==> src/rtl/src_line_loader.sv <==
// Pulls header+payload transfers off an FWFT source FIFO and writes the payload
// lines to consecutive line addresses of a local memory port.
module src_line_loader #(
  parameter int          ADDR_WIDTH = 14,
  parameter logic [31:0] MAGIC      = 32'h4D535055
) (
  input  logic                  clk,
  input  logic                  rst_n,
  input  logic                  en,
  input  logic [511:0]          fifo_q,
  input  logic                  fifo_empty,
  output logic                  fifo_re,
  output logic [ADDR_WIDTH-1:0] mem_addr,
  output logic [511:0]          mem_wdata,
  output logic                  mem_we,
  input  logic                  mem_ready,
  output logic                  busy,
  output logic                  done,
  output logic                  err_magic,
  output logic [15:0]           err_count,
  output logic [31:0]           line_count
);

  typedef enum logic [1:0] {S_HDR, S_DATA, S_FLUSH, S_DONE} state_t;

  state_t                state;
  logic [ADDR_WIDTH-1:0] base;
  logic [ADDR_WIDTH-1:0] idx;
  logic [15:0]           rem;
  logic                  accept;

  logic [31:0]           hdr_magic;
  logic [ADDR_WIDTH-1:0] hdr_base;
  logic [15:0]           hdr_n;

  assign hdr_magic = fifo_q[31:0];
  assign hdr_base  = fifo_q[32 +: ADDR_WIDTH];
  assign hdr_n     = fifo_q[79:64];

  assign accept = mem_we & mem_ready;
  assign busy   = (state == S_DATA) | (state == S_FLUSH);

  // A payload pop is allowed whenever the write register is free or retiring.
  always_comb begin
    fifo_re = ~fifo_empty & (((state == S_HDR) & en) |
                             ((state == S_DATA) & (~mem_we | mem_ready)));
  end

  always_ff @(posedge clk or negedge rst_n) begin
    if (!rst_n) begin
      state      <= S_HDR;
      base       <= '0;
      idx        <= '0;
      rem        <= '0;
      mem_we     <= 1'b0;
      mem_addr   <= '0;
      mem_wdata  <= '0;
      done       <= 1'b0;
      err_magic  <= 1'b0;
      err_count  <= '0;
      line_count <= '0;
    end else begin
      done      <= 1'b0;
      err_magic <= 1'b0;
      if (accept) begin
        line_count <= line_count + 32'd1;
        mem_we     <= 1'b0;
      end
      case (state)
        S_HDR: if (fifo_re) begin
          if (hdr_magic != MAGIC) begin
            err_magic <= 1'b1;
            if (err_count != 16'hFFFF) err_count <= err_count + 16'd1;
          end else if (hdr_n == 16'd0) begin
            done  <= 1'b1;
            state <= S_DONE;
          end else begin
            base  <= hdr_base;
            idx   <= '0;
            rem   <= hdr_n;
            state <= S_DATA;
          end
        end
        S_DATA: if (fifo_re) begin
          // Loading a new line overrides the retire-clear above.
          mem_we    <= 1'b1;
          mem_wdata <= fifo_q;
          mem_addr  <= base + idx;
          idx       <= idx + 1'b1;
          rem       <= rem - 16'd1;
          if (rem == 16'd1) state <= S_FLUSH;
        end
        S_FLUSH: if (accept) begin
          done  <= 1'b1;
          state <= S_DONE;
        end
        S_DONE: state <= S_HDR;
        default: state <= S_HDR;
      endcase
    end
  end

endmodule
==> config.mk <==
export PLATFORM = asap7
export DESIGN_NAME = src_line_loader
export DESIGN_NICKNAME = d
export VERILOG_FILES = /design/src/rtl/src_line_loader.sv
export SDC_FILE = /design/constraint.sdc
export NUM_CORES = 1
export LEC_CHECK = 0
export BUFFER_PORTS_ARGS = -buffer_cell BUFx2_ASAP7_75t_R
export CAP_MARGIN = 20
export CORE_AREA = 1 1 36.6 36.8
export CORNER = BC
export CTS_BUF_LIST = BUFx16f_ASAP7_75t_R
export DETAILED_ROUTE_END_ITERATION = 16
export DIE_AREA = 0 0 37.6 37.8
export SLEW_MARGIN = 40
export SYNTH_ARGS = -nofsm -noshare
export SYNTH_HDL_FRONTEND = slang
export SYNTH_SLANG_ARGS = --single-unit
==> constraint.sdc <==
# times in ps, capacitances in fF
create_clock -name clk -period 300 [get_ports clk]
set_clock_uncertainty 20 [all_clocks]
set_input_delay 60 -clock clk [delete_from_list [all_inputs] [get_ports clk]]
set_output_delay 60 -clock clk [all_outputs]
set_load 1 [all_outputs]
---- Yosys cells after proc, flatten, opt, wreduce, memory -nomap -nowiden ----
Cells that the tools add are included.
Widths: inputs -> output; s select.
cells by class
  $add $sub $neg .......................... 5
  multiply operators ...................... 0
  div/mod/pow operators ................... 0
  $lt $le $gt $ge ......................... 0
  equal/unequal tests ..................... 12
  shift operators ......................... 0
  muxes and demuxes ....................... 28
  bitwise operators ....................... 11
  reductions and logical operators ........ 8
operators with widths
  kind                   number
  $mux 16                4
  $mux 14                4
  $add 32x1->32 const B  1
  $ne 32x31->1 const B   1
  $pmux 16 s2            1
  $pmux 14 s2            1
  $add 16x1->16 const B  1
  $eq 16x1->1 const B    1
  $logic_not 16->1       1
  $ne 16x16->1 const B   1
  $sub 16x1->16 const B  1
  $add 14x1->14 const B  1
  $add 14x14->14         1
  $mux 2                 6
  $mux 1                 10
  $ne 2x2->1 const B     5
  $reduce_and 5->1       2
  $pmux 2 s4             1
  $reduce_and 4->1       2
  $and 1x1->1            4
  $eq 2x2->1 const B     2
  $not 1->1              4
  $or 1x1->1             3
  $eq 2x1->1 const B     1
  other kinds (5)        5
word-level totals
  register bits after elaboration ......... 623
  latch bits .............................. 0
  memory bits (writable) .................. 0
  ROM bits ................................ 0
  output and inout bits ................... 579
  word-level logic and storage cells ...... 75
  memories ................................ 0

---- Depth between registers and ports, before layout ----
Gate-level depths: netlist of the first run.
  word-level depth ........................ 7
  mapped depth ............................ 10

---- Worst setup path after synthesis of the first run ----
No wires, ideal clock.
  kind .................................... input -> register
  start point ............................. in fifo_q[10]
  end point ............................... reg idx[3]
  setup time .............................. 14.6 ps
  arrival ................................. 252.0 ps
  setup slack ............................. 13.3 ps
  stages .................................. 7
  buffers on the path ..................... 0
  path through ............................ OR4x1 > OR2x2 > OR4x1 > OA21x2 > OR5x1 > XOR2x2 > AND2x2
between the ends
  longest elaborated chain between the ends .. 3
RTL lines
  what                        line  RTL
  start: declaration          10    input logic [511:0] fifo_q,
  $ne 32x31->1                71    if (hdr_magic != MAGIC) begin
  $ne 2x2->1 (no line)        --
  $reduce_and 5->1 (no line)  --
  end signal: assignment      89    idx <= idx + 1'b1;
  end: declaration            28    logic [ADDR_WIDTH-1:0] idx;
No other way between the ends.
A chain may end at the register's enable or synchronous reset.

---- Final worst setup path of the first run ----
  start point ............................. reg state[0]
  end point ............................... reg mem_wdata[175]
between the ends
  longest elaborated chain between the ends .. 5
RTL lines
  what                                                  line        RTL
  start: declaration                                    26          state_t state;
  start signal: assignment                              51          state <= S_HDR;
  start signal: assignment                              76          state <= S_DONE;
  start signal: assignment                              81          state <= S_DATA;
  $eq 2x1->1 / $logic_not 2->1 (equally long branches)  46, 69, 45
  $and 1x1->1 (on tied branches)                        46, 45
  $or 1x1->1                                            45          fifo_re = ~fifo_empty & (((state == S_HDR) & en) |
  $and 1x1->1                                           45
  $reduce_and 2->1 (no line) (*)                        --
  end signal: assignment                                87          mem_wdata <= fifo_q;
  end: declaration                                      14          output logic [511:0] mem_wdata,
Every way passes the cells marked *; elsewhere a longest branch is shown, timed or not.

==> results.json, run 1 <==
{
  "synthXorXnorAreaFrac": 0.0268,
  "worstPathMaxFanout": 75,
  "fp-row-count": 132,
  "via_per_inst": 6.19,
  "dr_wl_m4_mm": 2.45,
  "all_layer_gr_usage": 0.118,
  "post_synth_instance_area_sq_um": 408,
  "p_leak_uw": 0.369,
  "post_synth_fa_ha_maj_area_fraction": 0.00468,
  "dr_wl_m3_mm": 6.53,
  "clock_tree.root_cell": "BUFx16f",
  "detail_route.wirelength_mm": 14.7,
  "timing.final.crit_period_ps": 321,
  "critical_path_required_ps": 330,
  "kind_of_end_point_of_the_critical_path": "flip-flop",
  "power_dens_cells_mw_per_mm2": 12400,
  "postLayoutSetupSlackWorst_ps": -21.4,
  "synth_warnings": 1,
  "syn_avg_cell_area_sq_um": 0.146,
  "tritoncts_num_sinks": 623,
  "r2r_slack_ps": -21,
  "final_cell_mix": "2365 x BUFx2, 623 x DFFASRHQNx1, 623 x TIEHIx1",
  "synth_comb_area_leader": "simple AND/OR/NAND/NOR gates",
  "final_min_period_over_clock_period": 1.07,
  "layout.cells.most_common": "BUFx2",
  "io-pin-count": 1096,
  "ys_top_cells_by_area": "DFFASRHQNx1 58%, AND2x2 11%, AO21x1 11%",
  "initial_core_util": 0.322,
  "grt_pass1_wl_mm": 20.6,
  "clk_latency_ps": 67,
  "status": "finished with violations",
  "route.layer.m2.wl_mm": 4.56,
  "worst_slew_pin_slew_ps": 162,
  "failing_checks": "negative setup slack",
  "fin_hold_ws_ps": 4.47,
  "critPathLaunch": "state[0]$_DFFE_PN0P_",
  "cts.reportedPaths.clkPinSlew_ps": 15,
  "cts-buffers-inserted": 36,
  "drive_above_1_share": 0.556,
  "max_freq_mhz": 3110,
  "synth_simple_gate_area_share": 0.160,
  "yosysTopAreaCell": "DFFASRHQNx1",
  "ir_drop_mv": 5.32,
  "routed_wire_length_per_instance_microns": 2.39,
  "crit_type": "reg2reg",
  "first_global_vias": 33500,
  "place.detailed.hpwl_mm": 11.1,
  "route.detailed.drc": 0,
  "cts_tree": "done",
  "cap_viol_max_count": 0,
  "cp-endpoint": "mem_wdata[175]$_DFFE_PN0P_",
  "synth_compound_area_frac": 0.140,
  "rr_startpoint": "state[0]$_DFFE_PN0P_",
  "clock_tree.buffer_depth": 3,
  "min_path_type": "in2reg",
  "count_of_antenna_diodes_in_the_layout": 0,
  "final_cells": 6168,
  "crit-reg2reg-capture": "mem_wdata[175]$_DFFE_PN0P_",
  "vias": 38200,
  "dieArea_sq_mm": 0.00142,
  "synth_top_cell_area_share": 0.579,
  "die_w_microns": 37.6,
  "grt-ovfl-total": 0,
  "start_kind": "flip-flop",
  "nNetsFinal": 6332,
  "synth_seq_area_share": 0.579,
  "drt.antenna.violating_nets": 0,
  "hold_viol_final": 0,
  "port-buffer-count": 1095,
  "slew_headroom": 0.495,
  "synthCells": 2800,
  "reg2reg_path_depth": 10,
  "die_y_extent_microns": 37.8,
  "timing.final.setup_violations": 33,
  "htree_levels": 2,
  "floorplan_core_area_sq_mm": 0.00127,
  "placedCellCount": 4828,
  "critical_path_arrival_ps": 351,
  "synth_cell_type_count": 36,
  "detailedRoute.firstIterationViolations": 916,
  "place.gp.congestion": 0.645,
  "grt_start_max_net_pins": 76,
  "max_slew_violation_total_from_the_final_report": 0,
  "synthToLayoutAreaGrowth_pct": 55.7,
  "firstDrtPassIters": 4,
  "ys_ff_latch": 623
}
critical path, stage by stage, from the launching register on:
cell and delay [ps]:
DFFASRHQNx1 44, BUFx3 17, NAND2x1 6, OA21x2 12, OR3x1 23, INVx1 10, BUFx3 14, AND3x4 32
BUFx24 28, AO21x1 27, BUFx2 14
synth_stat cells:
cell	count
FAx1	1
OAI22x1	1
OR2x6	1
XNOR2x1	2
XOR2x2	17
OR4x2	3
XNOR2x2	49
INVx1	599
OA21x2	43
OA211x2	4
TIEHIx1	1
DFFASRHQNx1	623
AO222x2	1
OR2x2	23
OR3x4	6
AOI21x1	7
OR5x1	7
OR4x1	26
NAND2x1	46
NAND3x1	2
AO22x1	2
OAI21x1	19
BUFx2	139
OR3x1	29
MAJx2	13
AO21x1	532
AO32x1	7
AND5x1	1
NOR2x1	21
AND3x1	19
AO221x1	8
AND4x1	10
BUFx6f	1
OA222x2	1
NOR3x1	3
AND2x2	533
routing by layer:
metal | up-vias | global-route usage | share of wire
M5 | 26 | 0.0574 | 0.079
M6 | 22 | 0.0000437 | 0.000068
M1 | 13900 | - | -
M4 | 733 | 0.0717 | 0.17
M2 | 20300 | 0.240 | 0.31
M3 | 3209 | 0.219 | 0.44
M7 | - | 0.00190 | 0.0010
cell type report:
| type | instances | area (sq um) |
|---|---|---|
| well taps | 331 | 9.65 |
| fillers | 6225 | 631 |
| multi-input cells | 1437 | 136 |
| tie cells | 623 | 27.3 |
| flip-flops and latches | 623 | 236 |
| inverters | 599 | 26.2 |
| clock buffers | 37 | 11.9 |
| repair buffers | 2494 | 187 |
| clock inverters | 24 | 2.07 |
cells by family (layout without fill, tap and decap cells):
| kind of cell | Yosys count | after routing |
|---|---|---|
| adders and majority gates | 14 | 14 |
| buffers and inverters | 739 | 3154 |
| and+or+nand+nor | 730 | 730 |
| xor gates and xnor gates | 68 | 68 |
| DFF | 623 | 623 |
| other | 1 | 623 |
| AOI/OAI and AO/OA | 625 | 625 |
registers in the layout (all words and copies together), names as in the netlist:
signal	cells
err_count	16
err_magic	1
rem	16
base	14
mem_wdata	512
mem_addr	14
state	2
line_count	32
mem_we	1
done	1
idx	14
through the flow:
stage           util  cell area [sq um]  total power, uW  setup TNS, ps  setup WS, ps
2_1_floorplan      -                435             4190              0          13.3
3_3_place_gp   0.417                528             5100          -7.13         -7.13
3_5_place_dp   0.417                528             5110          -8.22         -8.22
4_1_cts        0.485                614             7820              0         0.406
5_1_grt        0.502                635             8140           -635         -26.1
6_report       0.502                635             7910           -339         -21.4
where the power goes:
group / leakage, uW / internal (uW) / switching (uW)
logic: 0.292 / 1590 / 1140
registers: 0.0640 / 2650 / 191
clock network: 0.0131 / 1160 / 1180
total: 0.369 / 5400 / 2510
worst min-delay path by stage:
stage | cells past startpoint | startpoint | to
after floorplan | 1 | err_count[15]$_DFFE_PN0P_ | err_count[15]$_DFFE_PN0P_
after global placement | 1 | err_count[15]$_DFFE_PN0P_ | err_count[15]$_DFFE_PN0P_
after global routing | 3 | fifo_q[30] | mem_wdata[30]$_DFFE_PN0P_
final | 3 | fifo_q[43] | base[11]$_DFFE_PN0P_
after detailed placement | 1 | err_count[15]$_DFFE_PN0P_ | err_count[15]$_DFFE_PN0P_
after CTS | 2 | fifo_q[502] | mem_wdata[502]$_DFFE_PN0P_
what timing repair did:
action,CTS,global route
gates resized for setup,0,4
setup buffers,5,3
hold buffers,980,291
endpoints found under the hold margin,592,180
pin swaps,1,8
endpoints found under the setup margin,1,86
No activity file was read; power rests on OpenSTA's default activity.
==> run 2, diff against run 1 <==
--- a/config.mk
+++ b/config.mk
@@ -10,6 +10,7 @@
 export CORE_AREA = 1 1 36.6 36.8
 export CORNER = BC
 export CTS_BUF_LIST = BUFx16f_ASAP7_75t_R
+export CTS_CLUSTER_DIAMETER = 5
 export DETAILED_ROUTE_END_ITERATION = 16
 export DIE_AREA = 0 0 37.6 37.8
 export SLEW_MARGIN = 40
==> constraint.sdc (replaced) <==
# times in ps, capacitances in fF
create_clock -name clk -period 336 [get_ports clk]
set_clock_uncertainty 20 [all_clocks]
set_input_delay 67.2 -clock clk [delete_from_list [all_inputs] [get_ports clk]]
set_output_delay 67.2 -clock clk [all_outputs]
set_load 1 [all_outputs]
==> run 2 against run 1 <==
Register-to-register slack improved by 40 ps. Fmax up 1.4%. Power rose by 23%. Clock power increased by 100%. Largest power group is now the clock network. Combinational power down 9.9%. Via count grew 2.2%. Critical path type unchanged. Utilization rose by 2.4 points. Setup slack better by 40 ps. Global-route usage is 0.18 points higher. Critical path depth decreased by 3. The flow now finishes without violations. Sequential share of layout area down 1.7 points. Highest routed layer unchanged.
==> results.json, run 2 (synthesis gave the netlist of run 1 again) <==
{
  "nNetsFinal": 6436,
  "worst_slew_pin_slew_ps": 194,
  "power_dens_cells_mw_per_mm2": 14700,
  "min_delay_worst_endpoint": "mem_wdata[77]$_DFFE_PN0P_",
  "io-pin-count": 1096,
  "min_path_type": "in2reg",
  "final_core_util": 0.525,
  "route.detailed.drc": 0,
  "fp-row-count": 132,
  "power_switching_uw": 2860,
  "combPwrFrac": 0.252,
  "htree_levels": 3,
  "timing.hold.worst_path_depth": 3,
  "detailedRoute.firstIterationViolations": 666,
  "detail_route.wirelength_mm": 15.0,
  "cts-buffers-inserted": 106,
  "critical_path_arrival_ps": 359,
  "place.detailed.hpwl_mm": 11.0,
  "ir_drop_mv": 6.67,
  "grt_setup_unrepaired": "false",
  "clock_tree.root_cell": "BUFx16f",
  "fin_setup_tns_ps": 0,
  "port-buffer-count": 1095,
  "reg2reg_path_depth": 7,
  "layout.cells.most_common": "BUFx2",
  "initial_core_util": 0.322,
  "grt-ovfl-total": 0,
  "timing.final.setup_violations": 0,
  "biggest_register": "mem_wdata",
  "clock_tree.buffer_depth": 3,
  "rr_startpoint": "state[0]$_DFFE_PN0P_",
  "hold_viol_final": 0,
  "cts_tree": "done",
  "power.internal_uw": 6890,
  "layout_top_registers": "mem_wdata x512, line_count x32",
  "count_of_antenna_diodes_in_the_layout": 0,
  "place.gp.congestion": 0.644,
  "floorplan_core_area_sq_mm": 0.00127,
  "flip_flop_count_of_the_largest_register_after_layout": 512,
  "timing.final.crit_period_ps": 317,
  "clk_latency_ps": 76,
  "routed_wire_length_per_instance_microns": 2.37,
  "drt.antenna.violating_nets": 0,
  "drive_above_1_share": 0.567,
  "holdCritStartpoint": "fifo_q[77]",
  "grt_start_max_net_pins": 72,
  "num-fill-cells": 6005,
  "final_min_period_over_clock_period": 0.943,
  "slew_headroom": 0.395,
  "dieArea_sq_mm": 0.00142,
  "crit_type": "reg2reg",
  "max_slew_violation_total_from_the_final_report": 0,
  "seq_area_sq_um": 236,
  "r2r_slack_ps": 19,
  "crit-reg2reg-capture": "mem_wdata[459]$_DFFE_PN0P_",
  "via_per_inst": 6.16,
  "final_cell_mix": "2449 x BUFx2, 623 x DFFASRHQNx1, 623 x TIEHIx1",
  "final_cells": 6334,
  "grt_pass1_wl_mm": 20.8,
  "p_leak_uw": 0.394,
  "first_global_vias": 34300,
  "max_freq_mhz": 3160,
  "placedCellCount": 4784,
  "power.switching_fraction": 0.294,
  "firstDrtPassIters": 4,
  "cap_viol_max_count": 0,
  "start_kind": "flip-flop",
  "kind_of_end_point_of_the_critical_path": "flip-flop",
  "worstPathMaxFanout": 71,
  "tritoncts_num_sinks": 623,
  "die_w_microns": 37.6,
  "combined_area_of_the_multi_input_logic_cells_sq_um": 136,
  "status": "complete, no violations",
  "synthToLayoutAreaGrowth_pct": 63.0,
  "cts.reportedPaths.clkPinSlew_ps": 8,
  "die_y_extent_microns": 37.8,
  "share_clk_of_total_power": 0.485,
  "all_layer_gr_usage": 0.120,
  "p_seq_frac": 0.263,
  "vias": 39000,
  "critical_path_required_ps": 378
}
==> run 2: changes by cell type in the layout (fill, tap and decap cells not counted), moves of 12 or more <==
cell	change
BUFx16f	+72
BUFx2	+84
INVx5	+15
INVx3	+12
BUFx3	-45
==> run 2: how the worst max path moves through the flow <==
stage	from	to	cells after the start
floorplan	fifo_q[10]	idx[3]$_DFFE_PN0P_	7
global placement	fifo_q[15]	idx[3]$_DFFE_PN0P_	8
CTS	mem_we$_DFF_PN0_	fifo_re	5
detailed placement	fifo_q[15]	idx[3]$_DFFE_PN0P_	8
global route	state[0]$_DFFE_PN0P_	mem_wdata[459]$_DFFE_PN0P_	7
finish	state[0]$_DFFE_PN0P_	mem_wdata[459]$_DFFE_PN0P_	7
==> run 2: timing repair <==
action                                  4_1_cts  5_1_grt
gates resized for setup                       0        0
endpoints found under the setup margin        0       29
setup buffers                                 0        2
hold endpoints to repair                    612      197
hold buffers                                997      358
==> run 2: power by group through the flow <==
stage | clock network [uW] | registers (uW) | logic (uW)
3_5_place_dp | 0 | 2590 | 1960
2_1_floorplan | 0 | 2560 | 1180
3_3_place_gp | 0 | 2590 | 1950
6_report | 4730 | 2560 | 2460
5_1_grt | 4870 | 2580 | 2570
4_1_cts | 4750 | 2560 | 2340
==> run 2: metal layers <==
layer	track usage	wire length, microns	up-vias	share of wire
M7	0	7	-	0.00047
M6	0	3	10	0.00020
M5	0.0643	1120	12	0.074
M4	0.0791	2580	826	0.17
M3	0.221	6790	3301	0.45
M2	0.235	4500	20700	0.30
M1	-	-	14200	-
==> run 2: through the flow <==
step	power, uW	worst slack [ps]	area, sq um	hold WS (ps)
after CTS	9650	13.5	639	-25.7
after global placement	4540	19.4	523	22.0
after floorplan	3740	42.1	435	19.7
final	9750	19.1	665	6.89
after global routing	10000	16.2	665	0.279
after detailed placement	4550	19.6	523	22.8
==> run 2: worst max-delay path, stage by stage (launching register included) <==
cell and delay [ps]:
DFFASRHQNx1 48, INVx1 24, NAND2x1 12, OR3x4 53, BUFx6f 31, AND2x2 38, AO21x1 16, BUFx2 13
==> run 2: cell type report <==
type                    instances  share of cell area
inverters                     599              0.0394
multi-input cells            1437               0.204
clock buffers                 109              0.0526
clock inverters                84              0.0121
repair buffers               2528               0.282
flip-flops and latches        623               0.355
tie cells                     623              0.0410
well taps                     331              0.0145
==> run 3, diff against run 2 <==
--- a/config.mk
+++ b/config.mk
@@ -13,6 +13,7 @@
 export CTS_CLUSTER_DIAMETER = 5
 export DETAILED_ROUTE_END_ITERATION = 16
 export DIE_AREA = 0 0 37.6 37.8
+export REMOVE_ABC_BUFFERS = 1
 export SLEW_MARGIN = 40
 export SYNTH_ARGS = -nofsm -noshare
 export SYNTH_HDL_FRONTEND = slang
==> run 3 against run 2 <==
Cell area is essentially flat. Sequential share of layout area is essentially flat. Non-clock buffer count is the same. Combinational power is essentially flat.
==> results.json, run 3 (synthesis gave the netlist of run 1 again) <==
{
  "fin_hold_ws_ps": 2.20,
  "grt_setup_unrepaired": "false",
  "synthToLayoutAreaGrowth_pct": 62.9,
  "floorplan_core_area_sq_mm": 0.00127,
  "dieArea_sq_mm": 0.00142,
  "place.gp.congestion": 0.600,
  "clock_tree.buffer_depth": 3,
  "hold_viol_final": 0,
  "critical-path-slowest-cell": "DFFASRHQNx1",
  "die_y_extent_microns": 37.8,
  "nNetsFinal": 6433,
  "timing.final.crit_period_ps": 323,
  "tritoncts_num_sinks": 623,
  "max_slew_violation_total_from_the_final_report": 0,
  "all_layer_gr_usage": 0.113,
  "flip_flop_count_of_the_largest_register_after_layout": 512,
  "route.detailed.drc": 0,
  "cts.reportedPaths.clkPinSlew_ps": 9,
  "drive_above_1_share": 0.567,
  "dr_wl_m4_mm": 2.36,
  "num-fill-cells": 6003,
  "final_core_util": 0.525,
  "initial_core_util": 0.322,
  "place.detailed.hpwl_mm": 9.93,
  "fp-row-count": 132,
  "firstDrtPassIters": 4,
  "crit_type": "reg2reg",
  "grt_pass1_wl_mm": 19.9,
  "route.layer.m2.wl_mm": 4.32,
  "start_kind": "flip-flop",
  "placedCellCount": 4771,
  "die_w_microns": 37.6,
  "p_leak_uw": 0.393,
  "cts-buffers-inserted": 103,
  "port-buffer-count": 1095,
  "htree_levels": 3,
  "count_of_antenna_diodes_in_the_layout": 0,
  "grt_start_max_net_pins": 79,
  "ir_drop_mv": 8.07,
  "critical_path_arrival_ps": 362,
  "layout_top_registers": "mem_wdata x512, line_count x32",
  "clk_latency_ps": 82,
  "drt.antenna.violating_nets": 0,
  "final_cells": 6336,
  "grt-ovfl-total": 0,
  "detail_route.wirelength_mm": 14.1,
  "worst_slew_pin_slew_ps": 168,
  "biggest_register": "mem_wdata",
  "io-pin-count": 1096,
  "critical_path_required_ps": 375,
  "min_path_type": "in2reg",
  "status": "complete, no violations",
  "slowest_delay_ps": 52,
  "dr_wl_m3_mm": 6.49,
  "layout.cells.most_common": "BUFx2",
  "detailedRoute.firstIterationViolations": 835,
  "first_global_vias": 34200,
  "vias": 38500,
  "design_power_total_uw": 9610,
  "max_freq_mhz": 3100,
  "final_cell_mix": "2457 x BUFx2, 623 x DFFASRHQNx1, 623 x TIEHIx1",
  "power_dens_cells_mw_per_mm2": 14500,
  "worstPathMaxFanout": 78,
  "routed_wire_length_per_instance_microns": 2.22,
  "final_min_period_over_clock_period": 0.961,
  "cap_viol_max_count": 0,
  "via_per_inst": 6.08,
  "ordered_list_of_cells_on_the_worst_path": "NOR2x1 -> OA21x2 -> OR3x1 -> INVx1 -> AND3x4 -> BUFx24 -> AO21x1 -> BUFx2",
  "timing.final.setup_violations": 0,
  "cts_tree": "done",
  "clock_tree.root_cell": "BUFx16f",
  "slew_headroom": 0.476,
  "kind_of_end_point_of_the_critical_path": "flip-flop"
}
-- run 3: cell types whose count changed in the layout (fill, tap and decap cells not counted), moves of 3 or more --
cell / delta
INVx3: -7
BUFx6f: -11
INVx4: +5
INVx1: +3
BUFx16f: -4
INVx2: +13
INVx5: -10
BUFx2: +8
-- run 3: path summary, 6_finish.rpt --
path,from,endpoint,slack [ps],cells past startpoint
min in group asynchronous,rst_n,mem_wdata[307]$_DFFE_PN0P_,21,4
min,fifo_q[64],rem[0]$_DFFE_PN0P_,2,3
max,mem_we$_DFF_PN0_,mem_wdata[29]$_DFFE_PN0P_,13,8
max reg2reg,mem_we$_DFF_PN0_,mem_wdata[29]$_DFFE_PN0P_,13,8
min reg2reg,err_count[15]$_DFFE_PN0P_,err_count[15]$_DFFE_PN0P_,22,1
max in group asynchronous,rst_n,mem_wdata[329]$_DFFE_PN0P_,185,5
-- run 3: per-stage QoR --
step / area, sq um / TNS (ps) / setup WS, ps
2_1_floorplan: 425 / -455211 / -889
3_3_place_gp: 522 / 0 / 19.5
3_5_place_dp: 522 / 0 / 19.4
4_1_cts: 637 / 0 / 8.56
5_1_grt: 665 / 0 / 11.9
6_report: 665 / 0 / 13.1
-- run 3: cell type report --
cell class | instances | area [sq um] | area share
flip-flops and latches | 623 | 236 | 0.355
repair buffers | 2528 | 188 | 0.282
multi-input cells | 1437 | 136 | 0.204
clock buffers | 104 | 33.4 | 0.0502
tie cells | 623 | 27.3 | 0.0410
inverters | 599 | 26.2 | 0.0394
well taps | 331 | 9.65 | 0.0145
clock inverters | 91 | 8.79 | 0.0132
-- run 3: what timing repair did --
action,4_1_cts,5_1_grt
resized for setup,0,0
endpoints found under the setup margin,0,15
hold buffers,994,369
hold endpoints to repair,593,194
setup buffers,0,5
-- run 3: layer usage --
layer	global-route usage	part of all wire	vias to the layer above
M2	0.230	0.31	20500
M5	0.0538	0.064	16
M4	0.0665	0.17	773
M7	0	0	-
M3	0.213	0.46	3073
M6	0	0.000071	8
M1	-	-	14200
-- run 3: where the power goes --
part / leakage (uW) / internal (uW) / switching (uW)
sequential: 0.0640 / 2380 / 177
combinational: 0.290 / 1440 / 993
clock: 0.0389 / 2950 / 1670
-- run 3: worst max-delay path: cells and delay by family, from the launching register on --
kind,cells,cell delay [ps]
flops,1,52
compound gates,2,49
buf+inv,3,51
simple gates,3,71
